## src/rtl/hpdcache_pkg.sv

```systemverilog
// HPDcache shared types: configuration, CMO handler opcode,
// raw core-side CMO codes and their decoder.
package hpdcache_pkg;

    typedef struct packed {
        logic [7:0] nWays;
        logic [7:0] nSets;
    } hpdcache_cfg_t;

    typedef struct packed {
        logic is_inval_all;
        logic is_inval_by_set;
        logic is_inval_by_nline;
        logic is_fence;
    } hpdcache_cmoh_op_t;

    typedef enum logic [3:0] {
        HPDCACHE_CMO_FENCE          = 4'd0,
        HPDCACHE_CMO_INVAL_BY_NLINE = 4'd1,
        HPDCACHE_CMO_INVAL_BY_SET   = 4'd2,
        HPDCACHE_CMO_INVAL_ALL      = 4'd3
    } hpdcache_cmo_code_e;

    function automatic logic hpdcache_cmo_is_legal(logic [3:0] code);
        return (code < 4'd4);
    endfunction

    function automatic hpdcache_cmoh_op_t hpdcache_cmo_decode(
        logic       valid,
        logic [3:0] code
    );
        hpdcache_cmoh_op_t op;
        op = '0;
        if (valid) begin
            case (hpdcache_cmo_code_e'(code))
                HPDCACHE_CMO_FENCE:          op.is_fence          = 1'b1;
                HPDCACHE_CMO_INVAL_BY_NLINE: op.is_inval_by_nline = 1'b1;
                HPDCACHE_CMO_INVAL_BY_SET:   op.is_inval_by_set   = 1'b1;
                HPDCACHE_CMO_INVAL_ALL:      op.is_inval_all      = 1'b1;
                default:                     op                   = '0;
            endcase
        end
        return op;
    endfunction

endpackage

```

## src/rtl/hpdcache_cmo_dispatch.sv

```systemverilog
// CMO dispatcher: serialises core CMO requests to the CMO handler
// and returns completion or illegal-opcode error responses.
module hpdcache_cmo_dispatch
    import hpdcache_pkg::*;
#(
    parameter hpdcache_cfg_t hpdcacheCfg = '0,
    parameter type hpdcache_req_addr_t = logic,
    parameter type hpdcache_req_data_t = logic,
    parameter type hpdcache_req_sid_t  = logic,
    parameter type hpdcache_req_tid_t  = logic
) (
    input  logic               clk_i,
    input  logic               rst_ni,

    input  logic               core_req_valid_i,
    output logic               core_req_ready_o,
    input  logic [3:0]         core_req_op_i,
    input  hpdcache_req_addr_t core_req_addr_i,
    input  hpdcache_req_data_t core_req_wdata_i,
    input  hpdcache_req_sid_t  core_req_sid_i,
    input  hpdcache_req_tid_t  core_req_tid_i,
    input  logic               core_req_need_rsp_i,

    output logic               core_rsp_valid_o,
    input  logic               core_rsp_ready_i,
    output hpdcache_req_sid_t  core_rsp_sid_o,
    output hpdcache_req_tid_t  core_rsp_tid_o,
    output logic               core_rsp_error_o,

    output logic               cmoh_req_valid_o,
    input  logic               cmoh_req_ready_i,
    output hpdcache_cmoh_op_t  cmoh_req_op_o,
    output hpdcache_req_addr_t cmoh_req_addr_o,
    output hpdcache_req_data_t cmoh_req_wdata_o,

    output logic               busy_o
);

    typedef enum logic [1:0] {
        IDLE,
        ISSUE,
        WAIT_DONE,
        RSP
    } state_e;

    state_e             state_q, state_d;
    hpdcache_cmoh_op_t  op_q;
    hpdcache_req_addr_t addr_q;
    hpdcache_req_data_t wdata_q;
    hpdcache_req_sid_t  sid_q;
    hpdcache_req_tid_t  tid_q;
    logic               need_rsp_q;
    logic               err_q;

    logic accept;
    logic legal;

    assign accept = (state_q == IDLE) && core_req_valid_i;
    assign legal  = hpdcache_cmo_is_legal(core_req_op_i);

    // Next-state logic of the dispatch FSM
    always_comb begin
        state_d = state_q;
        unique case (state_q)
            IDLE: begin
                if (core_req_valid_i) begin
                    if (legal) begin
                        state_d = ISSUE;
                    end else if (core_req_need_rsp_i) begin
                        state_d = RSP;
                    end
                end
            end
            ISSUE: begin
                if (cmoh_req_ready_i) state_d = WAIT_DONE;
            end
            WAIT_DONE: begin
                if (cmoh_req_ready_i) state_d = need_rsp_q ? RSP : IDLE;
            end
            RSP: begin
                if (core_rsp_ready_i) state_d = IDLE;
            end
            default: state_d = IDLE;
        endcase
    end

    // FSM state register
    always_ff @(posedge clk_i or negedge rst_ni) begin
        if (!rst_ni) state_q <= IDLE;
        else         state_q <= state_d;
    end

    // Capture the request fields when a request is accepted in IDLE
    always_ff @(posedge clk_i or negedge rst_ni) begin
        if (!rst_ni) begin
            op_q       <= '0;
            addr_q     <= '0;
            wdata_q    <= '0;
            sid_q      <= '0;
            tid_q      <= '0;
            need_rsp_q <= 1'b0;
            err_q      <= 1'b0;
        end else if (accept) begin
            op_q       <= hpdcache_cmo_decode(legal, core_req_op_i);
            addr_q     <= core_req_addr_i;
            wdata_q    <= core_req_wdata_i;
            sid_q      <= core_req_sid_i;
            tid_q      <= core_req_tid_i;
            need_rsp_q <= core_req_need_rsp_i;
            err_q      <= ~legal;
        end
    end

    assign core_req_ready_o = (state_q == IDLE);
    assign cmoh_req_valid_o = (state_q == ISSUE);
    assign core_rsp_valid_o = (state_q == RSP);
    assign busy_o           = (state_q != IDLE);

    assign cmoh_req_op_o    = op_q;
    assign cmoh_req_addr_o  = addr_q;
    assign cmoh_req_wdata_o = wdata_q;
    assign core_rsp_sid_o   = sid_q;
    assign core_rsp_tid_o   = tid_q;
    assign core_rsp_error_o = err_q;

endmodule

```

## config.mk

```make
export PLATFORM = asap7
export DESIGN_NAME = hpdcache_cmo_dispatch
export DESIGN_NICKNAME = d
export VERILOG_FILES = /design/src/rtl/hpdcache_pkg.sv /design/src/rtl/hpdcache_cmo_dispatch.sv
export SDC_FILE = /design/constraint.sdc
export NUM_CORES = 1
export LEC_CHECK = 0
export BUFFER_PORTS_ARGS = -buffer_cell BUFx4_ASAP7_75t_R
export CAP_MARGIN = 20
export CORE_MARGIN = 1.2
export CORE_UTILIZATION = 43
export CORNER = BC
export DETAILED_ROUTE_END_ITERATION = 6
export HOLD_SLACK_MARGIN = 3.0
export PLACE_DENSITY_LB_ADDON = 0.25
export SETUP_SLACK_MARGIN = 50.0
export SYNTH_ARGS = -nofsm -noshare
export SYNTH_HDL_FRONTEND = slang
export SYNTH_SLANG_ARGS = --single-unit
```

## constraint.sdc

```tcl
# times in ps, capacitances in fF
create_clock -name clk_i -period 160 [get_ports clk_i]
set_clock_uncertainty 10 [all_clocks]
set_input_delay 32 -clock clk_i [delete_from_list [all_inputs] [get_ports clk_i]]
set_output_delay 32 -clock clk_i [all_outputs]
set_load 2 [all_outputs]
```

==> impl_metrics.tcl, run 1 <==
set metrics [dict create \
    die_y_um 7.00 \
    clkLatencyLatePin_ps 30 \
    required_ps 118 \
    firstDrtPassIters 3 \
    wl_m4_um 22 \
    r2r-start "state_q[0]" \
    grt_max_degree 13 \
    cpPeakStageDelay_ps 45 \
    num_io_pins 27 \
    start_util 0.464 \
    detail_route.wl_per_cell_um 1.59 \
    hold_ws_ps 9.51 \
    status "complete, but fails checks" \
    cts.sinks 12 \
    vias 833 \
    cts_buffers 3 \
    swShare 0.353 \
    clkTransAtPathRegs_ps 16 \
    post_synth_inst_count 66 \
    htreeDepth 1 \
    core_area_um2 19.6 \
    endpoint_kind "primary output" \
    drc 0 \
    cap_violations 0 \
    hp-class "in2reg" \
    synth_cell_type_count 19 \
    fin_ws_ps -12.2 \
    min_period_over_period 1.08 \
    fillCellCount 83 \
    m2_length_um 85 \
    yosysSeqAreaShare 0.500 \
    grt_setup_unrepaired "true" \
    slew_headroom 0.879 \
    fmax_mhz 5810 \
    root_buffer "BUFx2" \
    ant_nets 0 \
    pwr_density_cell_nw_per_um2 47600 \
    drive_gt1_frac 0.563 \
    die_w_um 7.00 \
    drt_iter0_drc 15 \
    grt_overflow 0 \
    grt_usage 0.0618 \
    dieArea_um2 49.0 \
    grt_pass1_wl_um 378 \
    grt_pass1_vias 866 \
    yosys_warnings 1 \
    n_antenna_cell 0 \
    dr_wl_m3_um 127 \
    crit_family "flip-flops" \
    cp_slowest_cell "DFFASRHQNx1" \
    syn_area_per_cell_um2 0.138 \
    area_growth_pct 78.4 \
    setup_viol 9 \
    crit_chain "BUFx3 > NAND2x2 > INVx3 > BUFx6f" \
    post_drt_via_cell_ratio 5.27 \
    io_buffers 26 \
    globalplace.congestion 0.489 \
    power_frac_comb 0.647 \
    wirelength_um 252 \
    irDropWorstVdd_v 0.0141 \
    rows 16 \
    hpwl_um 158 \
    ys_ff_latch 12 \
    tightest_slew_ps 38.6 \
    clock_path_buffers 2 \
    report.final.slew_viol_count 0 \
    critPathLaunchType "register" \
    p_total_uw 772 \
    critical_path_class "reg2out" \
    crit_path_max_fanout 4 \
    hp-start "core_req_op_i[0]" \
    p_leak_nw 9.67 \
    final_hold_viol_count 0 \
    violations "setup timing" \
    power_switching_uw 273 \
    nNetsFinal 141 \
    cts_tree "built" \
    crit_buf_inv 3 \
    clkPwrFrac 0.118 \
    seqPwrFrac 0.235 \
    netlist_area_um2 9.10 \
    p_int_uw 500 \
    cp_data_arrival_time_ps 130 \
    crit_start "state_q[1]" \
    period_needed_ps 172 \
]
==> power by group through the flow <==
stage	logic [mW]	registers, mW	clock network (mW)
2_1_floorplan	0.193	0.201	0
3_3_place_gp	0.326	0.191	0
3_5_place_dp	0.328	0.193	0
4_1_cts	0.449	0.180	0.0917
5_1_grt	0.518	0.183	0.0968
6_report	0.500	0.181	0.0915
==> worst reg2reg max path: stages, from the launching register on <==
cell and delay [ps]:
DFFASRHQNx1 43, BUFx6f 17, BUFx3 14, BUFx6f 12
AND3x4 25, AND3x1 21, AO22x1 16
==> area by class of cell <==
cell class / count / area [um^2] / area share
Inverter: 17 / 0.816 / 0.0503
Timing Repair Buffer: 44 / 4.62 / 0.285
Tap cell: 32 / 0.933 / 0.0575
Sequential cell: 12 / 4.55 / 0.280
Tie cell: 12 / 0.525 / 0.0323
Clock buffer: 4 / 0.394 / 0.0243
Multi-Input combinational cell: 37 / 4.39 / 0.270
==> path summary, 6_finish.rpt <==
path | to | slack (ps) | depth (start not counted)
min | cmoh_req_op_o[1] | 10 | 2
max in group asynchronous | cmoh_req_wdata_o | 110 | 3
max reg2reg | cmoh_req_op_o[1] | -10 | 6
min reg2reg | core_rsp_sid_o | 40 | 2
max | core_req_ready_o | -12 | 4
min in group asynchronous | cmoh_req_op_o[1] | 19 | 3
==> state kept, by name, indices dropped and copies added, names as in the netlist <==
register,count
cmoh_req_wdata_o,1
cmoh_req_op_o,4
need_rsp_q,1
state_q,2
core_rsp_error_o,1
core_rsp_tid_o,1
core_rsp_sid_o,1
cmoh_req_addr_o,1
==> synth_stat cells <==
library cell,count,area [um^2]
AND2x2,7,0.612
AND3x1,2,0.175
AND3x2,1,0.102
AND4x1,2,0.204
AO21x1,5,0.437
AO21x2,2,0.204
AO22x1,2,0.262
AO32x1,2,0.233
BUFx6f,1,0.146
DFFASRHQNx1,12,4.55
INVx1,16,0.700
INVx3,1,0.0729
NAND2x1,3,0.262
NAND2x2,2,0.292
NOR2x2,2,0.292
OA211x2,1,0.117
OA21x2,3,0.306
OR3x1,1,0.0875
TIEHIx1,1,0.0437
==> repair_timing <==
action / in CTS / in global routing
hold endpoints to repair: 12 / 0
pin swaps: 5 / 4
resized for setup: 25 / 6
cloned: 2 / 0
endpoints found under the setup margin: 25 / 25
setup buffers: 8 / 6
hold buffers: 2 / 0
==> kinds of logic after synthesis <==
family          synth area share
simple gates               0.223
buf+inv                    0.101
compound gates             0.171
flops                      0.500
other cells              0.00481
==> layer usage <==
layer  up-vias  global-route usage  share of wire
M7           -                   0              0
M3          60               0.123           0.50
M6           0                   0              0
M5           0              0.0362          0.063
M2         435               0.113           0.34
M4          19              0.0311          0.087
M1         319                   -              -
==> placed cells by master (no fill, tap or decap) <==
master and count:
BUFx4 13, OR3x1 1, NAND2x2 4, BUFx8 1
OA21x2 3, INVx4 1, AO21x2 2, INVx1 15
NOR2x2 2, OA211x2 1, BUFx2 5, DFFASRHQNx1 12
AND3x1 2, AO21x1 5, INVx3 1, NAND2x1 2
BUFx4f 11, AND3x4 2, AO22x1 2, TIEHIx1 12
BUFx6f 5, BUFx3 13, AND2x4 5, AND4x1 2
AO32x1 2, AND2x2 2
==> through the flow <==
stage	std cells	util	worst slack, ps	cell area, um^2	TNS [ps]
floorplan	77	-	2.19	9.58	0
global placement	136	0.673	6.05	13.2	0
CTS	152	0.781	-12.2	15.3	-38.5
finish	158	0.828	-12.2	16.2	-73.7
global route	158	0.828	-16.7	16.2	-119
detailed placement	136	0.673	2.94	13.2	0
Note: power is estimated with default switching activity, not from simulation.
==> run 2: changes to the inputs <==
- CORE_MARGIN: 1.2 -> not set
- CORE_UTILIZATION: 43 -> 46
- CTS_BUF_LIST: not set -> BUFx4_ASAP7_75t_R BUFx8_ASAP7_75t_R
==> run 2 against run 1 <==
Compared with the run above: the run still ends with setup timing unresolved; utilization decreased by 2.7 points; sequential power about the same; global-route usage up 0.56 points; worst hold slack worse by 4.9 ps; via count is 4.7% lower; first-iteration DRC count down 33%; power shrank 5.4%; clock power is 21% higher; non-clock buffer count fell by 5; die area fell by 15%; design area down 6.7%; critical path type unchanged; highest routed layer unchanged.
==> impl_metrics.tcl, run 2 (same netlist as run 1, synthesis figures left out) <==
set metrics [dict create \
    crit_family "flip-flops" \
    violations "setup timing" \
    min_period_over_period 1.12 \
    setup_viol 13 \
    cts.sinks 12 \
    hold_ws_ps 4.57 \
    endpoint_kind "primary output" \
    fmax_mhz 5600 \
    io_buffers 26 \
    utilization 0.801 \
    cp_data_arrival_time_ps 137 \
    slew_headroom 0.881 \
    finalSetupTns_ps -90.1 \
    multiInputGateArea_um2 3.75 \
    pwr_density_cell_nw_per_um2 48300 \
    drive_gt1_frac 0.533 \
    grt_pass1_vias 816 \
    critical_path_class "reg2out" \
    period_needed_ps 179 \
    clkPwrFrac 0.152 \
    nNetsFinal 135 \
    fin_ws_ps -18.5 \
    crit_chain "BUFx3 > NAND2x2 > INVx3 > BUFx6f" \
    cts_tree "built" \
    wirelength_um 209 \
    globalplace.congestion 0.471 \
    fin_area_um2 15.1 \
    detail_route.wl_per_cell_um 1.38 \
    die_y_um 6.45 \
    htreeDepth 1 \
    grt_pass1_wl_um 345 \
    seqPwrFrac 0.250 \
    hp-start "core_req_op_i[0]" \
    ant_nets 0 \
    p_int_uw 484 \
    cts_buffers 3 \
    postPlaceCellArea_um2 13.2 \
    r2r-end "cmoh_req_op_o[0]" \
    grt_setup_unrepaired "true" \
    dieArea_um2 41.6 \
    report.final.slew_viol_count 0 \
    drc 0 \
    tightest_slew_ps 38.1 \
    hpwl_um 146 \
    fillCellCount 84 \
    timing.reg2reg.setup_slack_ps -6 \
    area_growth_pct 66.3 \
    hold_end "cmoh_req_op_o[1]" \
    dp.cells 136 \
    crit_path_max_fanout 4 \
    rows 16 \
    crit_buf_inv 3 \
    n_antenna_cell 0 \
    irDropWorstVdd_v 0.0146 \
    firstDrtPassIters 4 \
    final_hold_viol_count 0 \
    grt_usage 0.0674 \
    stdcell_count 152 \
    hp-class "in2reg" \
    rr_worst_depth 7 \
    grt_overflow 0 \
    num_io_pins 27 \
    root_buffer "BUFx4" \
    clkTransAtPathRegs_ps 12 \
    layout_common_cells "16 x INVx1, 16 x BUFx4, 12 x DFFASRHQNx1, 12 x TIEHIx1, 11 x BUFx4f" \
    clkLatencyLatePin_ps 36 \
    vias 794 \
    power_frac_comb 0.598 \
    start_util 0.481 \
    critPathLaunchType "register" \
    worst-path-stages 4 \
    largest_reg_flops 4 \
    status "complete, but fails checks" \
    r2r-start "state_q[0]" \
    swShare 0.337 \
    core_area_um2 18.9 \
    post_drt_via_cell_ratio 5.22 \
    register_area_um2 4.55 \
    p_leak_nw 8.48 \
    preCtsSetupSlack_ps 12.6 \
    die_w_um 6.45 \
    grt_max_degree 13 \
    clock_path_buffers 2 \
    cpPeakStageDelay_ps 46 \
    power_switching_uw 246 \
    required_ps 118 \
    whs_path_depth 2 \
    p_total_uw 731 \
    cap_violations 0 \
    drt_iter0_drc 10 \
    cp_slowest_cell "DFFASRHQNx1" \
]
==> run 2: cell count changes in the layout (fill, tap and decap cells not counted), moves of 2 or more <==
| cell | change |
|---|---|
| BUFx2 | -3 |
| AND2x2 | +5 |
| BUFx4 | +3 |
| AND2x4 | -5 |
| AND3x4 | -2 |
| BUFx3 | -4 |
==> run 2: worst max path at each step <==
stage / from / endpoint / slack, ps
6_report: state_q[0] / core_req_ready_o / -19
5_1_grt: state_q[0] / core_req_ready_o / -23
4_1_cts: state_q[0] / core_req_ready_o / -18
3_5_place_dp: state_q[0] / cmoh_req_op_o[0] / 13
3_3_place_gp: core_req_valid_i / cmoh_req_op_o[0] / 14
2_1_floorplan: state_q[0] / cmoh_req_op_o[2] / 2
==> run 2: final cells by class <==
type | instances | area share
tie | 12 | 0.0347
clock buffer | 4 | 0.0318
inverter | 17 | 0.0511
tap | 32 | 0.0617
sequential | 12 | 0.301
timing repair buffer | 39 | 0.273
multi-input combinational | 36 | 0.248
==> run 2: power groups by stage <==
stage | logic (mW) | registers, mW | clock network [mW]
detailed placement | 0.335 | 0.184 | 0
global placement | 0.333 | 0.184 | 0
floorplan | 0.193 | 0.201 | 0
CTS | 0.396 | 0.182 | 0.111
finish | 0.437 | 0.183 | 0.111
global route | 0.454 | 0.185 | 0.115
==> run 2: what timing repair did <==
action,4_1_cts,5_1_grt
hold buffers,2,0
pin swaps,5,9
endpoints found under the hold margin,12,0
setup buffers,5,4
setup endpoints to repair,25,25
gates resized for setup,16,4
cloned,1,0
==> run 2: layer usage <==
layer / wire [um] / vias to the layer above / track usage
M3: 102 / 61 / 0.138
M7: 0 / - / 0
M4: 23 / 22 / 0.0273
M6: 0 / 0 / 0
M2: 63 / 406 / 0.122
M5: 19 / 0 / 0.0445
M1: - / 305 / -
==> run 2: worst reg2reg max path, stage by stage, from the launching register on <==
cell and delay, ps:
DFFASRHQNx1 46, BUFx3 22, NAND2x2 13, INVx3 7, BUFx3 13, BUFx6f 13, NAND2x2 11, AO22x1 19
==> run 3: changes to the inputs <==
- REMOVE_ABC_BUFFERS: not set -> 1
==> run 3 against run 2 <==
Compared with the run above: critical path depth stayed put; routed wire length is 18% higher; via count is 4.9% higher; the run still ends with setup timing unresolved; first-iteration DRC count is 20% lower; sequential share of layout area is 2.2 points lower; die area stayed put; setup slack worse by 0.98 ps; combinational power is 25% higher; non-clock buffer count is 9 higher; flip-flop and latch count stayed put.
==> impl_metrics.tcl, run 3 (same netlist as run 1, synthesis figures left out) <==
set metrics [dict create \
    core_area_um2 18.9 \
    htreeDepth 1 \
    start_util 0.481 \
    status "complete, but fails checks" \
    cp_data_arrival_time_ps 137 \
    grt_usage 0.0750 \
    cp_slowest_cell "DFFASRHQNx1" \
    num_io_pins 27 \
    stdcell_count 161 \
    vias 833 \
    hp-class "in2reg" \
    grt_util_m4 0.0303 \
    endpoint_kind "primary output" \
    largest_reg_flops 4 \
    setup_viol 15 \
    pwr_density_cell_nw_per_um2 51500 \
    p_leak_nw 9.59 \
    power_frac_comb 0.649 \
    tightest_slew_ps 40.2 \
    grt_pass1_vias 857 \
    top_usage_layer "M3" \
    fin_ws_ps -19.5 \
    fmax_mhz 5570 \
    grt_pass1_wl_um 388 \
    drt_iter0_drc 8 \
    io_buffers 26 \
    irDropWorstVdd_v 0.0167 \
    drive_gt1_frac 0.566 \
    nNetsFinal 144 \
    layout_common_cells "16 x BUFx4, 15 x INVx1, 15 x BUFx3" \
    fillCellCount 77 \
    rows 16 \
    final_hold_viol_count 0 \
    clkTransAtPathRegs_ps 13 \
    die_y_um 6.45 \
    period_needed_ps 179 \
    required_ps 118 \
    min_period_over_period 1.12 \
    crit_path_max_fanout 3 \
    swShare 0.334 \
    post_drt_via_cell_ratio 5.17 \
    slew_headroom 0.875 \
    firstDrtPassIters 3 \
    cpPeakStageDelay_ps 45 \
    p_int_uw 561 \
    power_switching_uw 281 \
    n_antenna_cell 0 \
    drc 0 \
    dieArea_um2 41.6 \
    dp.cells 136 \
    clock_path_buffers 2 \
    report.final.slew_viol_count 0 \
    wirelength_um 246 \
    multiInputGateArea_um2 3.89 \
    critPathLaunchType "register" \
    grt_overflow 0 \
    globalRoutem3Util 0.163 \
    grt_max_degree 13 \
    seqPwrFrac 0.216 \
    ant_nets 0 \
    layout_commonest_cell "BUFx4" \
    cts_buffers 3 \
    cts_tree "built" \
    cap_violations 0 \
    grt_use_m2 0.146 \
    detail_route.wl_per_cell_um 1.53 \
    grt_setup_unrepaired "true" \
    clkPwrFrac 0.135 \
    crit_chain "BUFx3 > NAND2x2 > INVx3 > BUFx6f" \
    root_buffer "BUFx4" \
    area_growth_pct 79.5 \
    register_area_um2 4.55 \
    hpwl_um 153 \
    violations "setup timing" \
    cts.sinks 12 \
    clkLatencyLatePin_ps 36 \
    utilization 0.864 \
    die_w_um 6.45 \
    critical_path_class "reg2out" \
    globalplace.congestion 0.476 \
]
## run 3: changes by cell type in the layout (fill, tap and decap cells not counted), sizes merged
| cell | change |
|---|---|
| BUF | +9 |
## run 3: timing repair
item | in CTS | in global routing
endpoints found under the setup margin | 25 | 25
pin swaps | 7 | 8
hold buffers | 2 | 0
cloned | 1 | 0
hold endpoints to repair | 12 | 0
setup buffers | 11 | 7
resized for setup | 21 | 6
## run 3: final timing paths
check | start | endpoint | slack [ps] | cells past startpoint
max reg2reg | state_q[0] | state_q[0] | -17 | 8
max in group asynchronous | rst_ni | state_q[1] | 115 | 3
min in group asynchronous | rst_ni | core_rsp_sid_o | 14 | 3
max | state_q[1] | core_req_ready_o | -19 | 4
min reg2reg | cmoh_req_op_o[2] | cmoh_req_op_o[2] | 41 | 2
min | core_req_op_i[0] | cmoh_req_op_o[1] | 4 | 2
## run 3: critical path: cells and delay by family (launching register included)
| family | cells | cell delay (ps) |
|---|---|---|
| and+or+nand+nor | 1 | 13 |
| DFF | 1 | 45 |
| buffers and inverters | 3 | 41 |
## run 3: final cells by class
class,count,share of cell area
timing repair buffer,48,0.315
tie,12,0.0321
clock buffer,4,0.0295
sequential,12,0.279
multi-input combinational,36,0.238
tap,32,0.0571
inverter,17,0.0491
## run 3: power by group through the flow
stage          Combinational [mW]  Clock (mW)  Sequential [mW]
2_1_floorplan               0.184           0            0.201
3_3_place_gp                0.329           0            0.187
3_5_place_dp                0.334           0            0.188
4_1_cts                     0.465       0.112            0.181
5_1_grt                     0.564       0.118            0.184
6_report                    0.546       0.113            0.182
## run 3: per-stage QoR
stage	setup slack, ps	area (um^2)	total power, mW	hold WS [ps]	TNS, ps
detailed placement	7.64	13.2	0.522	31.6	0
floorplan	1.24	9.43	0.385	5.10	0
global placement	10.5	13.2	0.516	31.6	0
global route	-23.2	16.3	0.866	3.94	-193
finish	-19.5	16.3	0.842	4.18	-138
CTS	-14.5	15.5	0.758	4.47	-77.2
## run 3: per-layer routing
| metal | up-vias | wire length (um) | share of wire |
|---|---|---|---|
| M1 | 323 | - | - |
| M2 | 435 | 83 | 0.34 |
| M3 | 54 | 129 | 0.52 |
| M4 | 21 | 22 | 0.089 |
| M5 | 0 | 10 | 0.041 |
| M6 | 0 | 0 | 0 |
| M7 | - | 0 | 0 |
